**config.mk**
```make
export PLATFORM = ihp-sg13g2
export DESIGN_NAME = bundle_decoder
export DESIGN_NICKNAME = d
export VERILOG_FILES = /design/src/rtl/bundle_decoder_pkg.sv /design/src/rtl/bundle_popcount.sv /design/src/rtl/bundle_decoder.sv
export SDC_FILE = /design/constraint.sdc
export NUM_CORES = 1
export LEC_CHECK = 0
export ABC_AREA = 1
export BUFFER_PORTS_ARGS = -buffer_cell sg13g2_buf_2
export CORE_MARGIN = 20
export CORE_UTILIZATION = 25
export DETAILED_ROUTE_END_ITERATION = 16
export PLACE_DENSITY_LB_ADDON = 0.15
export SYNTH_ARGS = -nofsm -noshare
export SYNTH_HDL_FRONTEND = slang
export SYNTH_SLANG_ARGS = --single-unit
```
**constraint.sdc**
```tcl
create_clock -name clk -period 5.12 [get_ports clk]
set_clock_uncertainty 0.05 [all_clocks]
set_input_delay 1.024 -clock clk [delete_from_list [all_inputs] [get_ports clk]]
set_output_delay 1.024 -clock clk [all_outputs]
set_load 0.02 [all_outputs]
```
**src/rtl/bundle_decoder_pkg.sv**
```systemverilog
// Shared types and helpers for the restoring-bundle decoder and related organ blocks.
// Pure package: no logic or timing of its own.
package bundle_decoder_pkg;

  typedef enum logic [1:0] {DEC_ZERO, DEC_ONE, DEC_AMBIG} dec_class_e;

  // Widest statistics counter that sat_inc can handle.
  localparam int SAT_MAX_W = 64;

  function automatic int popcount_width(input int n);
    return $clog2(n + 1);
  endfunction

  // Increment that sticks at the all-ones value of a 'width'-bit counter.
  function automatic logic [SAT_MAX_W-1:0] sat_inc(input logic [SAT_MAX_W-1:0] value,
                                                   input int unsigned width);
    logic [SAT_MAX_W-1:0] max_val;
    max_val = (width >= SAT_MAX_W) ? {SAT_MAX_W{1'b1}}
                                   : ((64'd1 << width) - 64'd1);
    return (value >= max_val) ? max_val : value + 64'd1;
  endfunction

endpackage

```
**src/rtl/bundle_popcount.sv**
```systemverilog
// Combinational popcount of an N-wire bundle; zero latency, no handshake.
// Output is wide enough to hold N itself.
module bundle_popcount
  import bundle_decoder_pkg::*;
#(
  parameter int N = 10,
  localparam int PW = popcount_width(N)
) (
  input  logic [N-1:0]  bits,
  output logic [PW-1:0] count
);

  always_comb begin
    count = '0;
    for (int i = 0; i < N; i++) begin
      count = count + PW'(bits[i]);
    end
  end

endmodule

```
**src/rtl/bundle_decoder.sv**
```systemverilog
// Thresholded-popcount decoder for a restoring wire bundle with saturating error statistics.
// Two-stage pipeline, 2-cycle latency, accepts one bundle every cycle, no backpressure.
module bundle_decoder
  import bundle_decoder_pkg::*;
#(
  parameter int N         = 10,
  parameter int THRESH_HI = 7,
  parameter int THRESH_LO = 3,
  parameter int CNT_W     = 32,
  localparam int PW = popcount_width(N)
) (
  input  logic             clk,
  input  logic             reset_n,
  input  logic [N-1:0]     bundle_i,
  input  logic             bundle_valid_i,
  input  logic             expected_i,
  input  logic             clear_i,
  output logic             bit_o,
  output logic             ambiguous_o,
  output logic [PW-1:0]    popcount_o,
  output logic             valid_o,
  output logic [CNT_W-1:0] samples_o,
  output logic [CNT_W-1:0] errors_o,
  output logic [CNT_W-1:0] ambig_cnt_o
);

  if (THRESH_LO < 0 || THRESH_LO >= THRESH_HI || THRESH_HI > N) begin : g_bad_thresh
    $error("bundle_decoder: thresholds must satisfy 0 <= THRESH_LO < THRESH_HI <= N");
  end
  if (CNT_W < 1 || CNT_W > SAT_MAX_W) begin : g_bad_cnt_w
    $error("bundle_decoder: CNT_W out of supported range");
  end

  localparam logic [PW-1:0] HI_P = PW'(THRESH_HI);
  localparam logic [PW-1:0] LO_P = PW'(THRESH_LO);
  localparam logic [PW:0]   N_P  = (PW + 1)'(N);

  logic [PW-1:0] pop_now;
  logic [PW-1:0] s1_pop;
  logic          s1_exp;
  logic          s1_valid;
  dec_class_e    cls;
  logic          dec_bit;

  bundle_popcount #(.N(N)) u_popcount (
    .bits  (bundle_i),
    .count (pop_now)
  );

  // Gate data with valid so idle-cycle garbage never reaches the statistics path.
  always_ff @(posedge clk) begin
    if (!reset_n) begin
      s1_valid <= 1'b0;
      s1_pop   <= '0;
      s1_exp   <= 1'b0;
    end else begin
      s1_valid <= bundle_valid_i;
      s1_pop   <= bundle_valid_i ? pop_now : '0;
      s1_exp   <= bundle_valid_i & expected_i;
    end
  end

  always_comb begin
    cls     = DEC_AMBIG;
    dec_bit = 1'b0;
    if (s1_pop >= HI_P) begin
      cls     = DEC_ONE;
      dec_bit = 1'b1;
    end else if (s1_pop <= LO_P) begin
      cls     = DEC_ZERO;
      dec_bit = 1'b0;
    end else begin
      // Inside the band fall back to strict majority; a tie reads as 0.
      cls     = DEC_AMBIG;
      dec_bit = ({s1_pop, 1'b0} > N_P);
    end
  end

  always_ff @(posedge clk) begin
    if (!reset_n) begin
      valid_o     <= 1'b0;
      bit_o       <= 1'b0;
      ambiguous_o <= 1'b0;
      popcount_o  <= '0;
    end else begin
      valid_o <= s1_valid;
      if (s1_valid) begin
        bit_o       <= dec_bit;
        ambiguous_o <= (cls == DEC_AMBIG);
        popcount_o  <= s1_pop;
      end
    end
  end

  function automatic logic [CNT_W-1:0] bump(input logic [CNT_W-1:0] value);
    return CNT_W'(sat_inc(SAT_MAX_W'(value), CNT_W));
  endfunction

  always_ff @(posedge clk) begin
    if (!reset_n || clear_i) begin
      samples_o   <= '0;
      errors_o    <= '0;
      ambig_cnt_o <= '0;
    end else if (s1_valid) begin
      samples_o <= bump(samples_o);
      if (dec_bit != s1_exp) begin
        errors_o <= bump(errors_o);
      end
      if (cls == DEC_AMBIG) begin
        ambig_cnt_o <= bump(ambig_cnt_o);
      end
    end
  end

endmodule

```
**Word level (Yosys, flattened, before mapping)**

Cells that the tools add are included.

- Flip-flop bits (word level): 109
- Word-level logic and storage cells: 43
- Memories: 0
- Bits of input ports: 15
- Output and inout port bits: 103
- Bits in writable memories: 0
- Bits in read-only memories: 0
- Bits in latches: 0

- Reduce and logical (&&, ||, !) cells: 5
- Bitwise operators: 1
- Divide/modulo/power cells: 0
- Mux-type cells: 7
- $mul: 0
- Magnitude comparators: 6
- Shift-type cells: 0
- Add/sub/neg operators: 12
- Equality and inequality tests: 2

Operators by type and width:

| operator | count |
|---|---|
| $add A32 B1 Y32 const B | 3 |
| $ge A32 B32 Y1 const B | 3 |
| $mux W32 | 3 |
| $add A4 B1 Y4 | 8 |
| $reduce_and A2 Y1 | 3 |
| $gt A5 B4 Y1 const B | 1 |
| $ge A4 B3 Y1 const B | 1 |
| $le A4 B2 Y1 const B | 1 |
| $mux W2 | 2 |
| $add A1 B1 Y2 | 1 |
| $eq A2 B2 Y1 const B | 1 |
| $mux W1 | 2 |
| $and A1 B1 Y1 | 1 |
| $logic_not A1 Y1 | 1 |
| $logic_or A1 B1 Y1 | 1 |
| $ne A1 B1 Y1 | 1 |

**Longest topological paths before layout**

Gate-level depths: netlist (run 1).

- Word-level depth: 9
- Gate-level depth with buffers: 23
- Gate-level depth less buffers: 22

**Hierarchy**

Synthesis (run 1) repeated with hierarchy kept, for this count alone.

- Cell total of the unflattened synthesis: 671
- Area total of the unflattened synthesis: 10353.0 µm²

By module, submodules not included:

| module | seq. area each (µm²) | area an instance (µm²) | times used | cells an instance |
|---|---|---|---|---|
| bundle_decoder | 5339.8 | 9761.5 | 1 | 603 |
| bundle_popcount | 0.0 | 591.5 | 1 | 68 |

**Least setup slack after synthesis (run 1)**

OpenSTA, ideal clock, no wires.

- Kind: input-to-reg
- Start point: input bundle_i[0]
- End point: register s1_pop[2]
- Setup slack: 2.519 ns
- Cell stages on the path: 15
- Data arrival time: 2.433 ns
- Required time: 4.952 ns
- Library setup time: 0.118 ns
- Buffers on the path: 0
- Cells stage by stage: or2_1 > nand2_1 > nand2b_1 > nand2_1 > xnor2_1 > xnor2_1 > xor2_1 > xnor2_1 > xnor2_1 > xnor2_1 > nor2b_1 > nor2_1 > nor2_1 > o21ai_1 > and3_1

- Longest elaborated chain between the ends: 9

Ends and longest elaborated chain:

| item | RTL line | RTL |
|---|---|---|
| from (decl) | bundle_decoder.sv:14 | `input logic [N-1:0] bundle_i,` |
| $add A1 B1 Y2 | bundle_popcount.sv:16 | `count = count + PW'(bits[i]);` |
| $add A4 B1 Y4 (8 in a row) | bundle_popcount.sv:16 |  |
| to (signal assigned) | bundle_decoder.sv:58 | `s1_pop <= bundle_valid_i ? pop_now : '0;` |
| to (decl) | bundle_decoder.sv:39 | `logic [PW-1:0] s1_pop;` |

Every way passes these cells.
A chain may end at the register's enable or synchronous reset.

**Worst setup path after layout (run 1)**

- Start point: register ambig_cnt_o[0]
- End point: register ambig_cnt_o[8]

- Longest elaborated chain between the ends: 2
- Elaborated cells on any way between the ends: 3
- Those cells by class: add/sub: 1; order compare: 1; mux: 1

Ends and longest elaborated chain:

| item | RTL line | RTL |
|---|---|---|
| from (decl) | bundle_decoder.sv:24 | `output logic [CNT_W-1:0] ambig_cnt_o` |
| from (signal assigned) | bundle_decoder.sv:110 | `ambig_cnt_o <= bump(ambig_cnt_o);` |
| $add A32 B1 Y32 / $ge A32 B32 Y1 (equally long branches) | bundle_decoder_pkg.sv:20 | `return (value >= max_val) ? max_val : value + 64'd1;` |
| $mux W32 (*) | bundle_decoder_pkg.sv:20 |  |

Mark *: on every way between the ends. The rest lies on a longest branch, timed or not.

==> results.json, run 1 <==
{
  "synth_area_leaders": "dfrbpq_1, xnor2_1, a21oi_1",
  "clock_sinks": 109,
  "whs_ns": 0.247,
  "wl_um": 20700,
  "num_antenna_cells": 0,
  "final_layout_size_suffix_gt1_frac": 0.184,
  "syn-mean-instance-area_um2": 16.1,
  "setup_tns_ns": 0,
  "routed-wl-metal4_um": 121,
  "synth_ff_type": "dfrbpq_1",
  "finalPower_uw": 1980,
  "clk_latency_ns": 0.30,
  "hp-class": "reg -> reg",
  "hpwl_um": 16500,
  "finish.instance_area_mm2": 0.0129,
  "leakage_uw": 1.77,
  "cp.arrival_ns": 3.51,
  "timing.critical_path.fanout_max": 8,
  "yosysSeqAreaShare": 0.517,
  "grt_pass1_wl_um": 32300,
  "die_y_um": 243,
  "synthCells": 640,
  "wl_per_cell_um": 23.2,
  "antenna_found_initial": 0,
  "finalWeightedCongestion": 0.508,
  "finalHoldViolCount": 0,
  "metal3_length_um": 9110,
  "ant_nets": 0,
  "coreArea_mm2": 0.0406,
  "drv_cap": 0,
  "grt_overflow": 0,
  "worst_pin_slew_ns": 0.358,
  "slew_violations": 0,
  "fmax_mhz": 296,
  "cts_root_buf": "buf_8",
  "crit_path_end_kind": "flop",
  "synth-seq-cells": 109,
  "synth.largest_area_cell": "dfrbpq_1",
  "violations": "max-fanout violations",
  "initial_core_util": 0.254,
  "cts_setup_buffers": 0,
  "die_w_um": 243,
  "fin_crit_ns": 3.38,
  "powerDensity_mw_per_mm2": 154,
  "grt_usage": 0.0479,
  "htree_levels": 4,
  "drc_errors": 0,
  "die-area_mm2": 0.0591,
  "numCtsBuffers": 17,
  "portBuffers": 117,
  "nets": 906,
  "place_ws_ns": 1.73,
  "rsz0062_at_grt": "no",
  "cts.repair.resized": 0,
  "fp-row-count": 53,
  "cts_buffer_depth": 2,
  "drv_fanout": 1,
  "vias_per_cell": 5.12,
  "cp-start-kind": "flop",
  "outcome": "finished with violations",
  "syn_area_mm2": 0.0103,
  "period_share": 0.661,
  "area_growth_pct": 24.9,
  "cts_tree": "built",
  "setup-violations-final": 0,
  "num_io_pins": 118,
  "cp.required_ns": 5.25,
  "hold_buffers": 0,
  "ir_drop_mv": 2.47,
  "grt_max_degree": 17,
  "synth_cell_types": 30,
  "drt-metal2-wl_um": 11500,
  "detail_route.first_pass.iterations": 4,
  "taps": 0,
  "grt_pass1_vias": 4762,
  "path_class": "reg -> reg",
  "path_clk_slew_ns": 0.03,
  "placed_area_mm2": 0.0121,
  "yosysTopAreaCellShare": 0.517,
  "layout_common_cells": "buf_2, dfrbpq_1, tiehi",
  "finalWorstSetupSlack_ns": 1.74,
  "fill_cells": 2760,
  "drtIter0Drc": 149,
  "layout_commonest_cell": "buf_2",
  "vias": 4566,
  "yosysWarnings": 1,
  "slew_headroom": 0.857,
  "dr.max_layer_used": "Metal4"
}
-- cell type report --
class / instances / area [um^2] / area share
repair buffers: 147 / 1280 / 0.0992
flip-flops and latches: 109 / 5340 / 0.414
clock buffers: 17 / 749 / 0.0581
multi-input cells: 425 / 4260 / 0.331
clock inverters: 3 / 16.3 / 0.00127
tie cells: 109 / 791 / 0.0614
inverters: 82 / 452 / 0.0350
-- cells in the mapped netlist, types with 9 or more instances --
master / count
dfrbpq_1: 109
a21oi_1: 91
inv_1: 81
xnor2_1: 59
nand2_1: 57
o21ai_1: 51
nor2_1: 49
a21oi_2: 21
buf_1: 20
nand2b_1: 15
nand4_1: 13
nand3_1: 11
nor2b_1: 10
nor3_1: 10
xor2_1: 9
-- where the power goes --
part           switching (uW)  internal (uW)  total (uW)
clock network             253            470         724
registers                6.28           1170        1170
logic                    53.1           28.0        81.2
total                     312           1670        1980
-- layer usage --
metal   vias to the layer above  track usage
Metal1                     2583            -
Metal2                     1968        0.119
Metal3                       15       0.0771
Metal4                        0            0
Metal5                        -            0
-- through the flow --
stage | util | cells
after floorplan | - | 748
after global placement | 0.299 | 872
after detailed placement | 0.299 | 872
after CTS | 0.318 | 892
after global routing | 0.318 | 892
final | 0.318 | 892
-- cell families after synthesis --
group / count (synthesis) / synth area share
XOR/XNOR: 68 / 0.0956
AO/OA/AOI/OAI: 166 / 0.159
AND/OR/NAND/NOR: 191 / 0.159
buffers and inverters: 105 / 0.0689
flip-flops: 109 / 0.517
other: 1 / 0.000703
-- sequential cells by signal (all words and copies together) (netlist names) --
name	flops
samples_o	32
s1_pop	4
s1_exp	1
popcount_o	4
s1_valid	1
ambig_cnt_o	32
errors_o	32
bit_o	1
ambiguous_o	1
valid_o	1
-- worst max-delay path, stage by stage, from the launching register on --
cell	delay, ns
dfrbpq_1	0.23
nand2_2	0.09
nor3_2	0.15
nand4_1	0.29
nor3_2	0.19
nand4_1	0.27
nor3_2	0.18
nand4_1	0.27
nor3_2	0.17
nand4_1	0.25
nor2_2	0.16
nand2_2	0.10
nor2b_2	0.09
a21oi_2	0.19
buf_1	0.24
buf_1	0.23
a21oi_2	0.09
-- worst paths after layout --
kind / from / depth (start not counted) / endpoint / slack, ns
min reg2reg: s1_pop[0]$_SDFF_PN0_ / 2 / popcount_o[0]$_SDFFE_PN0P_ / 0.25
max reg2reg: ambig_cnt_o[0]$_SDFFE_PP0P_ / 16 / ambig_cnt_o[8]$_SDFFE_PP0P_ / 1.74
max: ambig_cnt_o[0]$_SDFFE_PP0P_ / 16 / ambig_cnt_o[8]$_SDFFE_PP0P_ / 1.74
min: s1_pop[0]$_SDFF_PN0_ / 2 / popcount_o[0]$_SDFFE_PN0P_ / 0.25
Note: power is estimated with default switching activity, not from simulation.
==> inputs of run 2 (changes only) <==
Clock period 5.12 ns to 2.7 ns, I/O delays scaled along.
==> run 2 against run 1 <==
Effect of this change: non-clock buffer count increased by 13; clock-buffer cell count unchanged; via count decreased by 0.18%; power increased by 90%; sequential cell count unchanged; register-to-register slack got worse by 1.4 ns; sequential share of layout area decreased by 0.42 points; critical endpoint is now errors_o[27]$_SDFFE_PP0P_; sequential power increased by 91%; the run still ends with max-fanout violations unresolved; clock power increased by 89%; first-iteration DRC count decreased by 5.4%; global-route usage increased by 0.12 points; worst hold slack got worse by 0.0044 ns.
==> results.json, run 2 (synthesis gave the netlist of run 1 again) <==
{
  "outcome": "finished with violations",
  "violations": "max-fanout violations",
  "layout_commonest_cell": "buf_2",
  "path_clk_slew_ns": 0.03,
  "area_growth_pct": 26.2,
  "num_io_pins": 118,
  "r2r_start": "errors_o[1]$_SDFFE_PP0P_",
  "cp.arrival_ns": 2.49,
  "vias": 4558,
  "period_share": 0.876,
  "r2r_slack_ns": 0.33,
  "cp_common_cell": "nand2_1",
  "final_util": 0.321,
  "fill_cells": 2752,
  "powerDensity_mw_per_mm2": 288,
  "setup_tns_ns": 0,
  "die_w_um": 243,
  "portBuffers": 117,
  "leakage_uw": 1.76,
  "drc_errors": 0,
  "grt_usage": 0.0491,
  "finalWeightedCongestion": 0.508,
  "hp-class": "reg -> reg",
  "rsz0062_at_grt": "no",
  "detail_route.first_pass.iterations": 4,
  "wl_per_cell_um": 23.1,
  "fmax_mhz": 423,
  "slew_headroom": 0.877,
  "clock_sinks": 109,
  "min_to": "popcount_o[0]$_SDFFE_PN0P_",
  "vias_per_cell": 5.04,
  "placed_area_mm2": 0.0122,
  "coreArea_mm2": 0.0406,
  "initial_core_util": 0.254,
  "htree_levels": 4,
  "slew_violations": 0,
  "r2r_end": "errors_o[27]$_SDFFE_PP0P_",
  "layout_common_cells": "buf_2, dfrbpq_1, tiehi",
  "place_ws_ns": 0.0623,
  "cts_buffer_depth": 2,
  "path_cells": "nand2_1 -> inv_1 -> nand2_1 -> nor2_1 -> nand3_1 -> nor2_1 -> nand4_1 -> nor2_2 -> nand3_1 -> nor2b_2 -> nand2_1 -> nor2b_1 -> nand2_1 -> nor2_2 -> nand3_1 -> nor2_2 -> nand2_1 -> nor2_1 -> nand3_1 -> nand2_1 -> a21oi_1",
  "finalWorstSetupSlack_ns": 0.334,
  "cts_root_buf": "buf_8",
  "taps": 0,
  "numCtsBuffers": 17,
  "fin_crit_ns": 2.37,
  "drv_fanout": 1,
  "grt_pass1_vias": 4877,
  "largestRegisters": "ambig_cnt_o (32), errors_o (32), samples_o (32)",
  "ant_nets": 0,
  "finish.instance_area_mm2": 0.0130,
  "drv_cap": 0,
  "drtIter0Drc": 141,
  "antenna_found_initial": 0,
  "grt_pass1_wl_um": 32900,
  "fp-row-count": 53,
  "num_antenna_cells": 0,
  "cp.required_ns": 2.83,
  "final_layout_size_suffix_gt1_frac": 0.192,
  "path_class": "reg -> reg",
  "wl_um": 20900,
  "cts_tree": "built",
  "die-area_mm2": 0.0591,
  "slowest_stage": "dfrbpq_1",
  "crit_path_end_kind": "flop",
  "worst_pin_slew_ns": 0.308,
  "timing.critical_path.fanout_max": 3,
  "nets": 919,
  "finalHoldViolCount": 0,
  "ir_drop_mv": 2.22,
  "grt_overflow": 0,
  "reg2regPathDepth": 21,
  "grt_max_degree": 17,
  "hpwl_um": 16700,
  "cp-start-kind": "flop",
  "setup-violations-final": 0,
  "min-delay-start": "s1_pop[0]$_SDFF_PN0_",
  "clk_latency_ns": 0.30,
  "die_y_um": 243,
  "max_stage_delay_ns": 0.21,
  "hold_depth": 2
}
-- run 2: cell types whose count changed in the layout (fill, tap and decap cells not counted), sizes merged --
cell  before  now
buf      164  177
-- run 2: critical path: cells and delay by family (launching register included) --
kind	cells	cell delay, ns
flip-flops	1	0.21
AND/OR/NAND/NOR	19	1.87
buffers and inverters	1	0.05
AO/OA/AOI/OAI	1	0.05
-- run 2: through the flow --
| stage | hold WS, ns | instances | power, uW |
|---|---|---|---|
| finish | 0.242 | 905 | 3750 |
| floorplan | 0.220 | 748 | 2360 |
| global route | 0.261 | 905 | 3890 |
| CTS | 0.247 | 904 | 3810 |
| global placement | 0.230 | 884 | 2410 |
| detailed placement | 0.237 | 884 | 2410 |
-- run 2: report_power, final --
| part | internal, uW | switching, uW |
|---|---|---|
| clock | 891 | 479 |
| combinational | 53.7 | 102 |
| sequential | 2210 | 11.3 |
| total | 3160 | 592 |
-- run 2: repair_timing --
action                     in CTS  in global routing
setup endpoints to repair       0                  5
resized for setup               0                 10
hold buffers                    0                  0
setup buffers                   0                  1
-- run 2: layout make-up --
type	count	area [um^2]	area share
Sequential cell	109	5340	0.410
Multi-Input combinational cell	425	4300	0.330
Timing Repair Buffer	160	1370	0.105
Tie cell	109	791	0.0607
Clock buffer	17	749	0.0575
Inverter	82	452	0.0347
Clock inverter	3	16.3	0.00125
-- run 2: per-layer routing --
layer,wire length [um],up-vias,global-route usage
Metal1,-,2608,-
Metal2,11600,1926,0.122
Metal3,9210,24,0.0793
Metal4,141,0,0
Metal5,0,-,0
-- run 2: worst max-delay path by stage --
| stage | from | depth (start not counted) | slack, ns | endpoint |
|---|---|---|---|---|
| final | errors_o[1]$_SDFFE_PP0P_ | 21 | 0.33 | errors_o[27]$_SDFFE_PP0P_ |
| after global routing | samples_o[0]$_SDFFE_PP0P_ | 22 | 0.008 | samples_o[19]$_SDFFE_PP0P_ |
| after CTS | errors_o[1]$_SDFFE_PP0P_ | 21 | 0.05 | errors_o[27]$_SDFFE_PP0P_ |
| after detailed placement | errors_o[1]$_SDFFE_PP0P_ | 21 | 0.06 | errors_o[27]$_SDFFE_PP0P_ |
| after global placement | errors_o[1]$_SDFFE_PP0P_ | 21 | 0.07 | errors_o[27]$_SDFFE_PP0P_ |
| after floorplan | ambig_cnt_o[0]$_SDFFE_PP0P_ | 16 | 0.13 | ambig_cnt_o[11]$_SDFFE_PP0P_ |
==> inputs of run 3 (changes only) <==
Settings changed: REMOVE_ABC_BUFFERS set to 1.
==> run 3 against run 2 <==
Effect of this change: the flow still finishes with violations (max-fanout violations); combinational power is essentially flat; sequential share of layout area shrank 0.11 points; power is essentially flat; fmax shrank 1.0%; global-route usage shrank 0.095 points; cell count grew 0.11%; cell area grew 0.28%; critical path depth grew 1; worst hold slack gained 0.011 ns; critical endpoint is now samples_o[19]$_SDFFE_PP0P_; highest routed layer unchanged.
==> results.json, run 3 (synthesis gave the netlist of run 1 again) <==
{
  "ant_nets": 0,
  "ir_drop_mv": 5.54,
  "pwr-share-comb": 0.042,
  "drv_fanout": 1,
  "top_usage_layer": "Metal2",
  "die-area_mm2": 0.0591,
  "finalHoldViolCount": 0,
  "use_metal2": 0.110,
  "portBuffers": 117,
  "hp-class": "reg -> reg",
  "final_util": 0.322,
  "antenna_found_initial": 0,
  "htree_levels": 4,
  "drtIter0Drc": 138,
  "path_clk_slew_ns": 0.03,
  "num_antenna_cells": 0,
  "finalPower_uw": 3760,
  "clock_sinks": 109,
  "taps": 0,
  "p_switching_uw": 594,
  "fp-row-count": 53,
  "cp.arrival_ns": 2.52,
  "timing.critical_path.fanout_max": 3,
  "grt_usage": 0.0482,
  "fmax_mhz": 418,
  "fin_crit_ns": 2.39,
  "drv_cap": 0,
  "crit_path_end_kind": "flop",
  "cp-start-kind": "flop",
  "detail_route.first_pass.iterations": 4,
  "initial_core_util": 0.254,
  "die_y_um": 243,
  "path_class": "reg -> reg",
  "wl_per_cell_um": 23.0,
  "numCtsBuffers": 17,
  "cp.required_ns": 2.83,
  "layout_commonest_cell": "buf_2",
  "grt_max_degree": 17,
  "die_w_um": 243,
  "hpwl_um": 16600,
  "pwr-share-clk": 0.365,
  "seqCellArea_mm2": 0.00534,
  "cts_buffer_depth": 2,
  "vias_per_cell": 5.05,
  "multi_input_area_mm2": 0.00431,
  "violations": "max-fanout violations",
  "powerDensity_mw_per_mm2": 288,
  "hold_buffers": 0,
  "wl_um": 20800,
  "grt_pass1_wl_um": 32700,
  "slew_violations": 0,
  "setup-violations-final": 0,
  "final_layout_size_suffix_gt1_frac": 0.201,
  "cts_root_buf": "buf_8",
  "grt.metal4_usage": 0,
  "leakage_uw": 1.76,
  "clk_latency_ns": 0.30,
  "period_share": 0.885,
  "largestRegisters": "ambig_cnt_o (32), errors_o (32), samples_o (32)",
  "num_io_pins": 118,
  "worst_pin_slew_ns": 0.225,
  "seq_power_share": 0.593,
  "setup_tns_ns": 0,
  "cts_tree": "built",
  "drc_errors": 0,
  "fill_cells": 2764,
  "vias": 4575,
  "p_int_uw": 3160,
  "slew_headroom": 0.910,
  "area_growth_pct": 26.5,
  "swShare": 0.158,
  "grt_overflow": 0,
  "coreArea_mm2": 0.0406,
  "grt_pass1_vias": 5015,
  "finalWeightedCongestion": 0.520,
  "outcome": "finished with violations",
  "nets": 920,
  "layout_common_cells": "buf_2, dfrbpq_1, tiehi",
  "use_metal3": 0.0853
}
run 3: cell types whose count changed in the layout (fill, tap and decap cells not counted), sizes merged:
cell / before / now
buf: 177 / 178
run 3: power groups by stage:
stage                     Combinational (uW)  Sequential [uW]  Clock (uW)
after CTS                                160             2220        1420
after detailed placement                 160             2250           0
after global placement                   159             2250           0
after global routing                     184             2230        1480
final                                    157             2230        1370
after floorplan                         98.0             2250           0
run 3: per-layer routing:
layer / vias up / wire, um
Metal3: 6 / 10000
Metal5: - / 0
Metal4: 0 / 26
Metal2: 1958 / 10800
Metal1: 2611 / -
run 3: worst paths after layout:
check                                  from                          to  slack [ns]  depth (start not counted)
setup / recovery  samples_o[0]$_SDFFE_PP0P_  samples_o[19]$_SDFFE_PP0P_        0.31                         22
hold / removal         s1_pop[0]$_SDFF_PN0_  popcount_o[0]$_SDFFE_PN0P_        0.25                          2
setup reg to reg  samples_o[0]$_SDFFE_PP0P_  samples_o[19]$_SDFFE_PP0P_        0.31                         22
hold reg to reg        s1_pop[0]$_SDFF_PN0_  popcount_o[0]$_SDFFE_PN0P_        0.25                          2
run 3: per-stage QoR:
stage,instance area (um^2),setup WS [ns],hold WS (ns),instances
3_5_place_dp,12200,0.123,0.247,883
4_1_cts,13000,0.114,0.257,903
6_report,13100,0.310,0.253,906
3_3_place_gp,12200,0.151,0.243,883
2_1_floorplan,10800,-0.0734,0.219,725
5_1_grt,13100,-0.00493,0.283,906
run 3: what timing repair did:
action,4_1_cts,5_1_grt
endpoints found under the hold margin,0,0
gates resized for setup,0,13
endpoints found under the setup margin,0,27
setup buffers,0,3
run 3: final cells by class:
cell class	count	share of cell area
Clock buffer	17	0.0574
Clock inverter	3	0.00125
Inverter	82	0.0346
Timing Repair Buffer	161	0.107
Multi-Input combinational cell	425	0.330
Sequential cell	109	0.409
Tie cell	109	0.0606
run 3: critical path, cell delays in order (launching register included):
cell,delay [ns]
dfrbpq_1,0.21
nand2_2,0.08
nor2_1,0.10
and2_1,0.13
nand2_1,0.09
nor2_2,0.08
and2_1,0.11
nand2_1,0.09
nor2_2,0.08
nand2_1,0.09
nor2_1,0.11
nand2_1,0.11
nor2_2,0.10
nand2_2,0.07
nor2_2,0.07
nand2_1,0.10
nor2_2,0.09
nand2_1,0.09
nor2_1,0.11
nand2_1,0.09
o21ai_1,0.11
a21oi_1,0.05
nor2_1,0.05
